===== config.mk =====
export PLATFORM = ihp-sg13g2
export DESIGN_NAME = timer_periph_flat
export DESIGN_NICKNAME = d
export VERILOG_FILES = /design/src/rtl/timer_pkg.sv /design/src/rtl/timer_if.sv /design/src/rtl/timer_prescaler.sv /design/src/rtl/timer_periph.sv /design/src/flat_wrapper.sv
export SDC_FILE = /design/constraint.sdc
export NUM_CORES = 1
export LEC_CHECK = 0
export CORE_ASPECT_RATIO = 2
export CORE_MARGIN = 24
export CORE_UTILIZATION = 53
export DETAILED_ROUTE_END_ITERATION = 8
export DONT_BUFFER_PORTS = 1
export MAX_ROUTING_LAYER = Metal4
export PLACE_DENSITY = 0.7
export SLEW_MARGIN = 10
export SYNTH_ARGS = -nofsm -noshare
export SYNTH_HDL_FRONTEND = slang
export SYNTH_SLANG_ARGS = --single-unit

===== constraint.sdc =====
create_clock -name clk -period 3.8 [get_ports clk]
set_input_delay 0.38 -clock clk [delete_from_list [all_inputs] [get_ports clk]]
set_output_delay 0.38 -clock clk [all_outputs]
set_load 0.02 [all_outputs]

===== src/rtl/timer_pkg.sv =====
// timer_pkg: register map, CTRL/STATUS bit positions and reset values for timer_periph.
package timer_pkg;
    typedef enum logic [1:0] {
        REG_CTRL   = 2'd0,
        REG_LOAD   = 2'd1,
        REG_COUNT  = 2'd2,
        REG_STATUS = 2'd3
    } regAddr_e;
    localparam int CTRL_EN      = 0;
    localparam int CTRL_AUTO    = 1;
    localparam int CTRL_IE      = 2;
    localparam int CTRL_PRE_LSB = 8;
    localparam int STAT_EXP     = 0;
    localparam logic [31:0] CTRL_RST  = 32'h0;
    localparam logic [31:0] LOAD_RST  = 32'h0;
    localparam logic [31:0] COUNT_RST = 32'h0;
    localparam logic        EXP_RST   = 1'b0;
endpackage


===== src/rtl/timer_if.sv =====
// timer_if: register bus between the core's address decoder and the timer peripheral.
interface timer_if #(parameter int WIDTH = 32);
    logic             sel;
    logic             we;
    logic [1:0]       addr;
    logic [WIDTH-1:0] wdata;
    logic [WIDTH-1:0] rdata;
    logic             irq;
    modport master(output sel, we, addr, wdata, input rdata, irq);
    modport slave(input sel, we, addr, wdata, output rdata, irq);
endinterface


===== src/rtl/timer_prescaler.sv =====
// timer_prescaler: counts 0..pre while enabled and pulses tick on the terminal value.
module timer_prescaler #(
    parameter int PRE_W = 8
) (
    input  logic             clk,
    input  logic             rst,
    input  logic             en,
    input  logic [PRE_W-1:0] pre,
    output logic             tick
);
    logic [PRE_W-1:0] pcnt;
    assign tick = en && pcnt == pre;
    always_ff @(posedge clk or negedge rst) begin
        if (!rst) pcnt <= '0;
        else pcnt <= (!en || tick) ? '0 : pcnt + 1'b1;
    end
endmodule


===== src/rtl/timer_periph.sv =====
// timer_periph: prescaled down-counter with one-shot/auto-reload expiry and W1C status.
// Define TIMER_IRQ_EN to implement the IE bit and the irq output; otherwise irq is tied low.
module timer_periph
    import timer_pkg::*;
#(
    parameter int WIDTH = 32,
    parameter int PRE_W = 8
) (
    input logic    clk,
    input logic    rst,
    timer_if.slave bus
);
`ifdef TIMER_IRQ_EN
    localparam logic IE_IMPL = 1'b1;
`else
    localparam logic IE_IMPL = 1'b0;
`endif
    logic             en, autoRl, ie, exp, tick;
    logic [PRE_W-1:0] pre;
    logic [WIDTH-1:0] loadReg, countReg;
    logic             wrEn, ctrlWr, loadWr, statClr, expire;
    logic [PRE_W+7:0] ctrlRd;

    assign wrEn    = bus.sel && bus.we;
    assign ctrlWr  = wrEn && bus.addr == REG_CTRL;
    assign loadWr  = wrEn && bus.addr == REG_LOAD;
    assign statClr = wrEn && bus.addr == REG_STATUS && bus.wdata[STAT_EXP];
    assign expire  = tick && countReg == '0;

    timer_prescaler #(.PRE_W(PRE_W)) uPrescaler (
        .clk (clk),
        .rst (rst),
        .en  (en),
        .pre (pre),
        .tick(tick)
    );

    always_ff @(posedge clk or negedge rst) begin
        if (!rst) begin
            en       <= CTRL_RST[CTRL_EN];
            autoRl   <= CTRL_RST[CTRL_AUTO];
            ie       <= CTRL_RST[CTRL_IE];
            pre      <= CTRL_RST[CTRL_PRE_LSB +: PRE_W];
            loadReg  <= WIDTH'(LOAD_RST);
            countReg <= WIDTH'(COUNT_RST);
            exp      <= EXP_RST;
        end else begin
            // A CTRL write overrides the one-shot auto-clear of EN on the same edge.
            if (ctrlWr) begin
                en     <= bus.wdata[CTRL_EN];
                autoRl <= bus.wdata[CTRL_AUTO];
                ie     <= IE_IMPL & bus.wdata[CTRL_IE];
                pre    <= bus.wdata[CTRL_PRE_LSB +: PRE_W];
            end else if (expire && !autoRl) begin
                en <= 1'b0;
            end
            if (loadWr) loadReg <= bus.wdata;
            countReg <= loadWr ? bus.wdata
                      : !tick ? countReg
                      : countReg != '0 ? countReg - 1'b1
                      : autoRl ? loadReg : '0;
            exp <= expire | (exp & ~statClr);
        end
    end

    assign ctrlRd    = {pre, 5'b0, ie, autoRl, en};
    assign bus.rdata = bus.addr == REG_CTRL  ? WIDTH'(ctrlRd)
                     : bus.addr == REG_LOAD  ? loadReg
                     : bus.addr == REG_COUNT ? countReg
                     : WIDTH'(exp);
`ifdef TIMER_IRQ_EN
    assign bus.irq = exp & ie;
`else
    assign bus.irq = 1'b0;
`endif
endmodule


===== src/flat_wrapper.sv =====
// flat-port wrapper written by rule: the top's interface ports become plain ports
module timer_periph_flat import timer_pkg::*;
#(
    parameter int WIDTH = 32,
    parameter int PRE_W = 8
)
  (clk, rst, bus_sel, bus_we, bus_addr, bus_wdata, bus_rdata, bus_irq);
  timer_if #(.WIDTH(WIDTH)) bus_i ();
  input logic clk;
  input logic rst;
  input wire logic [$bits(bus_i.sel)-1:0] bus_sel;
  input wire logic [$bits(bus_i.we)-1:0] bus_we;
  input wire logic [$bits(bus_i.addr)-1:0] bus_addr;
  input wire logic [$bits(bus_i.wdata)-1:0] bus_wdata;
  output wire logic [$bits(bus_i.rdata)-1:0] bus_rdata;
  output wire logic [$bits(bus_i.irq)-1:0] bus_irq;
  assign bus_i.sel = bus_sel;
  assign bus_i.we = bus_we;
  assign bus_i.addr = bus_addr;
  assign bus_i.wdata = bus_wdata;
  assign bus_rdata = bus_i.rdata;
  assign bus_irq = bus_i.irq;
  timer_periph #(.WIDTH(WIDTH), .PRE_W(PRE_W)) u_core (.clk(clk), .rst(rst), .bus(bus_i));
endmodule

==> results_dict.tcl, run 1 <==
set metrics [dict create \
    report.power.total_mw 2.847 \
    crit_fanout 8 \
    drt_wl_total_um 19850 \
    yosysMostFrequentCell "dfrbpq_1" \
    drive_gt1_share_pct 3.959 \
    wl_per_cell_um 34.17 \
    cts_sinks 83 \
    grtUsageTotal_pct 12.17 \
    nets 608 \
    tns_ps 0 \
    first_global_vias 4138 \
    clk_path_buf_depth 2 \
    crit_arrival_ps 2260 \
    placed_cell_area_um2 8651 \
    final.setup_skew_ps 7.011 \
    gp_congestion 0.6435 \
    grt_pass1_wl_um 30600 \
    finalCritPeriodShare_pct 55.03 \
    core_um2 16120 \
    num_vias 4368 \
    worst_pin_slew_ps 581.4 \
    die_h_um 229.7 \
    globalRouteOverflowTotal 0 \
    drc_errors 0 \
    yosys_warnings 1 \
    root_buffer "buf_8" \
    dp.cells 551 \
    crit_chain "nor4_2 -> buf_1 -> nand4_1 -> nor4_1 -> xor2_1 -> nand2b_1 -> a22oi_1" \
    final_cells 581 \
    setup_viol 0 \
    ant_nets 0 \
    cp_data_required_time_ps 3960 \
    numCtsBuffers 17 \
    start_util_pct 54.29 \
    syn_to_final_growth_pct 8.231 \
    yosysTopAreaCell "dfrbpq_1" \
    drv_slew 0 \
    ys_top_cells_by_area "dfrbpq_1 (46%), mux2_1 (6.2%), o21ai_1 (6.2%), a22oi_1 (6.1%), a21oi_1 (4.5%)" \
    power_per_cell_area_nw_per_um2 300.6 \
    drtPass1Iterations 4 \
    cpMaxStageDelayCell "nand4_1" \
    netlist_area_um2 8751 \
    cts.htree.levels 4 \
    n_antenna_cell 0 \
    synth_commonest_cells "dfrbpq_1 (83), o21ai_1 (60), a22oi_1 (49)" \
    hp-class "input pin to register" \
    final.min_clock_period_ps 2091 \
    max_slew_margin_pct 76.81 \
    end_kind "register" \
    syn-mean-instance-area_um2 15.60 \
    ios 71 \
    clk_pin_slew_worst_paths_ps 30 \
    grt_antenna_before_repair 0 \
    rsz0062_at_grt "false" \
    peakVddDrop_mv 2.981 \
    fill_cells 889 \
    cts_tree "built" \
    hpwl_um 15300 \
    outcome "finished with violations" \
    cts_resized 0 \
    synth_top_area_share_pct 46.47 \
    post-cts-setup-buffers 0 \
    synth-seq-cells 83 \
    grt_max_degree 84 \
    critPathMaxStageDelay_ps 490 \
    drv_fanout 1 \
    hold_violations 0 \
    max_cap_violations 0 \
    drt_iter0_drc 290 \
    ctsHoldBuffers 0 \
    synth_ff_type "dfrbpq_1" \
    stdcell_area_um2 9471 \
    well_tap_count 0 \
    die_w_um 138.9 \
    whs_ps 184.5 \
    port_buffers 0 \
    p_leak_nw 462.5 \
    ys_seq_area_share_pct 46.47 \
    yosysUniqueCellTypes 35 \
    violations "fanout limit" \
    insertion_delay_ps 300 \
    placementRows 47 \
    syn-num-nets 599 \
    start_kind "register" \
    die_area_um2 31900 \
    critical_path_class "register to register" \
    fmaxAchievable_ghz 0.4782 \
    synthCells 561 \
    viasPerCell 7.518 \
]
worst paths after layout:
kind,from,end,slack [ps],depth (start not counted)
min reg2reg,u_core.exp,u_core.exp,290,2
min,bus_wdata[22],u_core.loadReg[22],180,2
max,u_core.countReg[2],u_core.countReg[17],1710,7
max reg2reg,u_core.countReg[2],u_core.countReg[17],1710,7
min in group asynchronous,rst,u_core.pre[0],190,0
max in group asynchronous,rst,u_core.countReg[28],3550,0
flip-flops by register name, summed over array words and instances, names as in the netlist:
| signal | flops |
|---|---|
| u_core.uPrescaler.pcnt | 8 |
| u_core.autoRl | 1 |
| u_core.countReg | 32 |
| u_core.en | 1 |
| u_core.exp | 1 |
| u_core.loadReg | 32 |
| u_core.pre | 8 |
logic make-up after synthesis:
group           Yosys count  synth area share [%]
buf+inv                  88                 6.740
xor+xnor                 21                 3.484
other cells               1               0.08295
flops                    83                 46.47
simple gates            179                 18.91
compound gates          158                 17.65
mux                      31                 6.657
power breakdown:
part	switching, mW	internal (mW)
clock network	0.286	0.640
logic	0.201	0.159
registers	0.141	1.42
critical path, delay by kind of cell, from the launching register on:
kind | cells | cell delay, ps
buf+inv | 1 | 190
xor+xnor | 1 | 190
compound gates | 1 | 90
simple gates | 4 | 1270
flops | 1 | 220
routing by layer:
layer   up-vias  global-route usage (%)  wire [um]
Metal5        -                       -          0
Metal4        0                  0.3968       1413
Metal3      220                   11.35       7514
Metal2     2081                   25.04      10930
Metal1     2067                       -          -
stage by stage:
stage | worst slack [ps] | utilization, %
2_1_floorplan | 2275 | -
3_3_place_gp | 1833 | 53.68
3_5_place_dp | 1761 | 53.68
4_1_cts | 1778 | 58.76
5_1_grt | 1589 | 58.76
6_report | 1709 | 58.76
final cells by class:
class                   count  area, um^2  area share (%)
clock buffers              17       749.3           7.912
repair buffers             36       261.3           2.759
clock inverters            13       70.76          0.7471
inverters                  42       228.6           2.414
flip-flops and latches     83        4066           42.93
tie cells                   1       7.258         0.07663
multi-input cells         389        4088           43.16
cell usage in the layout (no fill, tap or decap):
| master | netlist | layout |
|---|---|---|
| dfrbpq_1 | 83 | 83 |
| o21ai_1 | 60 | 60 |
| inv_1 | 42 | 55 |
| a22oi_1 | 49 | 49 |
| nand2_1 | 44 | 44 |
| a21oi_1 | 43 | 43 |
| buf_1 | 42 | 36 |
| mux2_1 | 30 | 30 |
| nor2_1 | 28 | 28 |
| nand3_1 | 17 | 17 |
| buf_16 | 0 | 16 |
| nor2b_1 | 15 | 15 |
| nor3_1 | 15 | 15 |
| xor2_1 | 13 | 13 |
| and2_1 | 9 | 9 |
| nand4_1 | 9 | 9 |
| xnor2_1 | 8 | 8 |
| nor4_1 | 8 | 8 |
| or3_1 | 8 | 8 |
| nand2b_1 | 6 | 6 |
| a21o_1 | 5 | 5 |
| or2_1 | 4 | 4 |
| nand3b_1 | 4 | 4 |
| and4_1 | 3 | 3 |
| nor4_2 | 3 | 3 |
| and3_1 | 2 | 2 |
| mux4_1 | 1 | 1 |
| or4_2 | 1 | 1 |
| or3_2 | 1 | 1 |
| nor3_2 | 1 | 1 |
| a221oi_1 | 1 | 1 |
| or4_1 | 1 | 1 |
| tielo | 1 | 1 |
| buf_8 | 1 | 1 |
No activity file was read; power rests on OpenSTA's default activity.
==> run 2: changes to the inputs <==
--- a/config.mk
+++ b/config.mk
@@ -11,7 +11,7 @@
 export DETAILED_ROUTE_END_ITERATION = 8
 export DONT_BUFFER_PORTS = 1
 export MAX_ROUTING_LAYER = Metal4
-export PLACE_DENSITY = 0.7
+export PLACE_DENSITY = 0.72
 export SLEW_MARGIN = 10
 export SYNTH_ARGS = -nofsm -noshare
 export SYNTH_HDL_FRONTEND = slang
==> constraint.sdc (replaced) <==
create_clock -name clk -period 1.7 [get_ports clk]
set_input_delay 0.17 -clock clk [delete_from_list [all_inputs] [get_ports clk]]
set_output_delay 0.17 -clock clk [all_outputs]
set_load 0.02 [all_outputs]
==> run 2 against run 1 <==
Effect of this change: the flow finishes with violations (hold timing, fanout limit); combinational power grew to 2.6 times the previous value; sequential share of layout area shrank 3.6 points; clock skew increased by 2.0 ps; first-iteration DRC count increased by 54%; non-clock buffer count up 71; final cell count is 12% higher; core utilization up 5.5 points; wire length up 6.0%; largest cell class unchanged; largest power group unchanged.
==> results_dict.tcl, run 2 (synthesis results as in run 1) <==
set metrics [dict create \
    placementRows 47 \
    critical_path_class "register to register" \
    insertion_delay_ps 300 \
    gp_congestion 0.6355 \
    first_global_vias 4458 \
    tns_ps 0 \
    die_area_um2 31900 \
    hp-class "input pin to async pin" \
    nets 679 \
    crit_fanout 5 \
    cts.htree.levels 4 \
    globalRouteOverflowTotal 0 \
    final.min_clock_period_ps 1631 \
    crit_end "u_core.countReg[27]" \
    start_util_pct 54.29 \
    max_cap_violations 0 \
    worst_pin_slew_ps 429.9 \
    root_buffer "buf_8" \
    outcome "finished with violations" \
    ant_nets 0 \
    metal3_wirelength_um 7976 \
    end_kind "register" \
    start_kind "register" \
    timing.rr.start "u_core.countReg[27]" \
    finalCritPeriodShare_pct 95.92 \
    dr_wl_metal4_um 1990 \
    placed_cell_area_um2 8847 \
    drv_slew 0 \
    cts_sinks 83 \
    reg2reg_depth 7 \
    whs_ps -16.80 \
    grt_pass1_wl_um 31810 \
    fill_cells 817 \
    max_slew_margin_pct 82.85 \
    wl_per_cell_um 32.27 \
    syn_to_final_growth_pct 18.37 \
    timing.reg2reg.setup_slack_ps 70 \
    cts_tree "built" \
    clk_path_buf_depth 2 \
    swShare_pct 22.41 \
    drtPass1Iterations 4 \
    r2r_end "u_core.countReg[27]" \
    report.power.total_mw 6.480 \
    stdcell_area_um2 10360 \
    violations "hold timing, fanout limit" \
    hold_violations 12 \
    layout_common_cells "dfrbpq_1 (81), buf_1 (61), o21ai_1 (60)" \
    p_leak_nw 425.6 \
    power_per_cell_area_nw_per_um2 625.6 \
    num_vias 4655 \
    die_h_um 229.7 \
    switchingPower_mw 1.452 \
    p_int_mw 5.028 \
    grtUsageTotal_pct 12.75 \
    clk_pin_slew_worst_paths_ps 30 \
    route.layer.metal2.wl_um 11070 \
    worstSetupStartpoint "u_core.countReg[27]" \
    ios 71 \
    drc_errors 0 \
    die_w_um 138.9 \
    peakVddDrop_mv 5.175 \
    core_um2 16120 \
    drt_wl_total_um 21040 \
    final_cells 652 \
    drt_iter0_drc 447 \
    port_buffers 0 \
    fmaxAchievable_ghz 0.6133 \
    n_antenna_cell 0 \
    viasPerCell 7.140 \
    hpwl_um 15950 \
    p_comb_share_pct 14.5 \
    clockPowerShare_pct 32.1 \
    drive_gt1_share_pct 6.135 \
    setup_viol 0 \
    mostFrequentLayoutCell "dfrbpq_1" \
    cp_data_required_time_ps 1880 \
    numCtsBuffers 17 \
    final.setup_skew_ps 9.003 \
    grt_max_degree 84 \
    drv_fanout 1 \
    grt_antenna_before_repair 0 \
    reg_top3 "u_core.countReg x32, u_core.loadReg x32" \
    dp.cells 574 \
    crit_arrival_ps 1810 \
    p_seq_share_pct 53.4 \
    well_tap_count 0 \
]
## run 2: changes by cell type in the layout (fill, tap and decap cells not counted), moves of 2 or more
| cell | delta |
|---|---|
| dlygate4sd3_1 | +34 |
| buf_1 | +25 |
| buf_2 | +10 |
| buf_8 | +2 |
| dfrbpq_1 | -2 |
| dfrbpq_2 | +2 |
## run 2: area by class of cell
class	instances	area, um^2	share of cell area (%)
Clock buffer	17	749.3	7.234
Clock inverter	13	70.76	0.6831
Inverter	42	228.6	2.207
Multi-Input combinational cell	389	4097	39.55
Sequential cell	83	4070	39.29
Tie cell	1	7.258	0.07006
Timing Repair Buffer	107	1136	10.97
## run 2: worst min-delay path by stage
stage	start	slack, ps	end
3_5_place_dp	bus_wdata[22]	290	u_core.loadReg[22]
4_1_cts	rst	0.06	u_core.countReg[8]
3_3_place_gp	bus_wdata[22]	270	u_core.loadReg[22]
6_report	rst	-20	u_core.loadReg[10]
2_1_floorplan	rst	270	u_core.autoRl
5_1_grt	bus_wdata[18]	0.3	u_core.countReg[18]
## run 2: metal layers
metal / global-route usage, % / part of all wire, % / vias to the layer above
Metal5: - / 0 / -
Metal4: 1.220 / 9.5 / 0
Metal3: 11.67 / 38 / 261
Metal2: 25.71 / 53 / 2178
Metal1: - / - / 2216
## run 2: critical path, stage by stage (launching register included)
cell      delay (ps)
dfrbpq_1         220
nor3_1           180
buf_1            150
nand4_1          270
nor4_1           300
nor4_1           130
mux2_1           140
mux2_1           120
## run 2: power groups by stage
stage	logic (mW)	registers, mW	clock network (mW)
after floorplan	0.740	3.34	0
after global placement	0.837	3.46	0
after detailed placement	0.860	3.47	0
after CTS	0.927	3.45	2.10
after global routing	1.04	3.50	2.17
final	0.942	3.46	2.08
## run 2: stage by stage
stage / setup slack [ps] / utilization, % / hold slack, ps
2_1_floorplan: 174.9 / - / 265.6
3_3_place_gp: 35.87 / 54.89 / 268.7
3_5_place_dp: -67.98 / 54.89 / 285.7
4_1_cts: 54.54 / 63.08 / 0.06192
5_1_grt: -13.39 / 64.27 / 0.3499
6_report: 69.39 / 64.27 / -16.80
## run 2: repair_timing
item	CTS	global route
hold buffers	29	5
setup endpoints to repair	10	20
pin swaps	1	8
endpoints found under the hold margin	44	12
gates resized for setup	1	6
setup buffers	3	11
==> run 3: changes to the inputs <==
--- a/config.mk
+++ b/config.mk
@@ -5,13 +5,14 @@
 export SDC_FILE = /design/constraint.sdc
 export NUM_CORES = 1
 export LEC_CHECK = 0
+export ABC_AREA = 1
+export BUFFER_PORTS_ARGS = -buffer_cell sg13g2_buf_2
 export CORE_ASPECT_RATIO = 2
 export CORE_MARGIN = 24
 export CORE_UTILIZATION = 53
 export DETAILED_ROUTE_END_ITERATION = 8
-export DONT_BUFFER_PORTS = 1
 export MAX_ROUTING_LAYER = Metal4
-export PLACE_DENSITY = 0.72
+export PLACE_DENSITY = 0.78
 export SLEW_MARGIN = 10
 export SYNTH_ARGS = -nofsm -noshare
 export SYNTH_HDL_FRONTEND = slang
==> run 3 against run 2 <==
Effect of this change: the run ends with fanout limit, setup timing unresolved; clock skew decreased by 4.7 ps; fmax fell by 15%; core utilization rose by 4.1 points; highest routed layer unchanged; critical endpoint is now u_core.countReg[0]; first-iteration DRC count shrank 6.5%; worst setup slack worse by 280 ps; synthesized area grew 1.2%; clock power hardly changed; combinational power grew 26%; global-route usage fell by 0.24 points; sequential power about the same.
==> results_dict.tcl, run 3 <==
set metrics [dict create \
    nets 870 \
    cp_data_required_time_ps 1870 \
    synthCells 657 \
    drt_iter0_drc 418 \
    grt_antenna_before_repair 0 \
    layout_common_cells "nand2_1 (147), buf_1 (102), o21ai_1 (95)" \
    viasPerCell 6.087 \
    die_w_um 139.4 \
    critical_path_class "register to register" \
    setup_viol 34 \
    hp-class "input pin to register" \
    multi_input_area_um2 4128 \
    die_area_um2 32170 \
    netlist_area_um2 8854 \
    syn_to_final_growth_pct 25.08 \
    cts_tree "built" \
    fmaxAchievable_ghz 0.5228 \
    well_tap_count 0 \
    pre_cts_ws_ps -160.0 \
    crit_fanout 3 \
    mostFrequentLayoutCell "nand2_1" \
    core_um2 16200 \
    numCtsBuffers 17 \
    outcome "finished with violations" \
    ios 71 \
    clk_path_buf_depth 2 \
    insertion_delay_ps 300 \
    syn-num-nets 695 \
    hpwl_um 16420 \
    end_kind "register" \
    synth_ff_type "dfrbpq_1" \
    num_vias 5131 \
    globalRouteOverflowTotal 0 \
    violations "fanout limit, setup timing" \
    die_h_um 230.8 \
    port_buffers 69 \
    drv_fanout 1 \
    hold_violations 0 \
    synth-seq-cells 83 \
    dr_wl_metal4_um 1514 \
    tns_ps -5316 \
    grtUsageTotal_pct 12.50 \
    ys_top_cells_by_area "dfrbpq_1 (46%), nand2_1 (12%), o21ai_1 (9.7%), nand3_1 (5.3%), nor2_1 (5.2%)" \
    syn-mean-instance-area_um2 13.48 \
    start_kind "register" \
    ff_latch_area_um2 4072 \
    synth_top_area_share_pct 45.92 \
    drtPass1Iterations 4 \
    ys_seq_area_share_pct 45.92 \
    grt_max_degree 17 \
    p_leak_nw 394.0 \
    cts_sinks 83 \
    start_util_pct 54.65 \
    reg_top3 "u_core.countReg x32, u_core.loadReg x32" \
    worst_pin_slew_ps 428.1 \
    final.setup_skew_ps 4.313 \
    placementRows 47 \
    grt_pass1_wl_um 33200 \
    drc_errors 0 \
    yosysMostFrequentCell "nand2_1" \
    rsz0062_at_grt "true" \
    root_buffer "buf_8" \
    yosysTopAreaCell "dfrbpq_1" \
    whs_ps 54.06 \
    yosysUniqueCellTypes 29 \
    stdcell_area_um2 11080 \
    final.min_clock_period_ps 1913 \
    finalCritPeriodShare_pct 112.5 \
    synth_commonest_cells "nand2_1 (147), o21ai_1 (95), dfrbpq_1 (83)" \
    setup_slack_ps -212.6 \
    max_slew_margin_pct 82.93 \
    cts.htree.levels 4 \
    max_cap_violations 0 \
    ant_nets 0 \
    peakVddDrop_mv 15.04 \
    metal3_wirelength_um 8018 \
    fill_cells 780 \
    drt_wl_total_um 20690 \
    gp_congestion 0.6640 \
    first_global_vias 5094 \
    drv_slew 0 \
    crit_arrival_ps 2090 \
    placed_cell_area_um2 10050 \
    yosys_warnings 1 \
    wl_per_cell_um 24.54 \
    clk_pin_slew_worst_paths_ps 30 \
    n_antenna_cell 0 \
    drive_gt1_share_pct 15.42 \
    power_per_cell_area_nw_per_um2 608.8 \
    final_util_pct 68.35 \
    route.layer.metal2.wl_um 11150 \
]
-- run 3: timing repair --
item	CTS	global route
pin swaps	6	8
gates resized for setup	12	5
cloned	0	0
setup buffers	17	3
endpoints found under the setup margin	34	34
hold buffers	0	0
-- run 3: logic make-up after synthesis --
| logic type | share of synthesized area [%] |
|---|---|
| AO/OA/AOI/OAI | 12.33 |
| XOR/XNOR | 2.623 |
| buffers and inverters | 7.910 |
| flip-flops | 45.92 |
| multiplexers | 1.025 |
| other | 0.08197 |
| AND/OR/NAND/NOR | 30.10 |
-- run 3: critical path: stages (launching register included) --
cell and delay (ps):
dfrbpq_2 180, nor2_2 60, nand4_1 140, nor3_2 110, nand4_1 120, buf_2 110, nor3_2 80, nand3_1 140
nor2_2 90, nand3_1 150, nor3_2 140, nand2_2 130, buf_2 110, nor3_2 110, nor2_2 50, nor2_2 60
-- run 3: per-stage QoR --
stage | power, mW | std cells
finish | 6.742 | 843
global route | 7.016 | 843
CTS | 6.752 | 842
detailed placement | 4.652 | 796
global placement | 4.600 | 796
floorplan | 4.192 | 657
-- run 3: metal layers --
metal   vias up  part of all wire [%]  GRT usage, %
Metal2     2320                    54         24.92
Metal3      245                    39         12.10
Metal5        -                     0             -
Metal1     2566                     -             -
Metal4        0                   7.3        0.6058
-- run 3: power by group --
group | switching (mW) | internal, mW
logic | 0.700 | 0.493
registers | 0.239 | 3.23
clock network | 0.647 | 1.43
-- run 3: path summary, 6_finish.rpt --
check | from | to | cells past startpoint | slack (ps)
setup / recovery | u_core.countReg[1] | u_core.countReg[0] | 15 | -210
hold / removal | bus_wdata[24] | u_core.loadReg[24] | 3 | 50
setup reg to reg | u_core.countReg[1] | u_core.countReg[0] | 15 | -210
hold reg to reg | u_core.exp | u_core.exp | 2 | 300
max in group asynchronous | rst | u_core.countReg[8] | 3 | 1010
min in group asynchronous | rst | u_core.pre[5] | 1 | 140
-- run 3: cell type report --
| cell class | instances | area share (%) |
|---|---|---|
| inverters | 77 | 3.801 |
| flip-flops and latches | 83 | 36.76 |
| clock buffers | 17 | 6.766 |
| multi-input cells | 464 | 37.27 |
| clock inverters | 13 | 0.6389 |
| repair buffers | 188 | 14.70 |
| tie cells | 1 | 0.06553 |
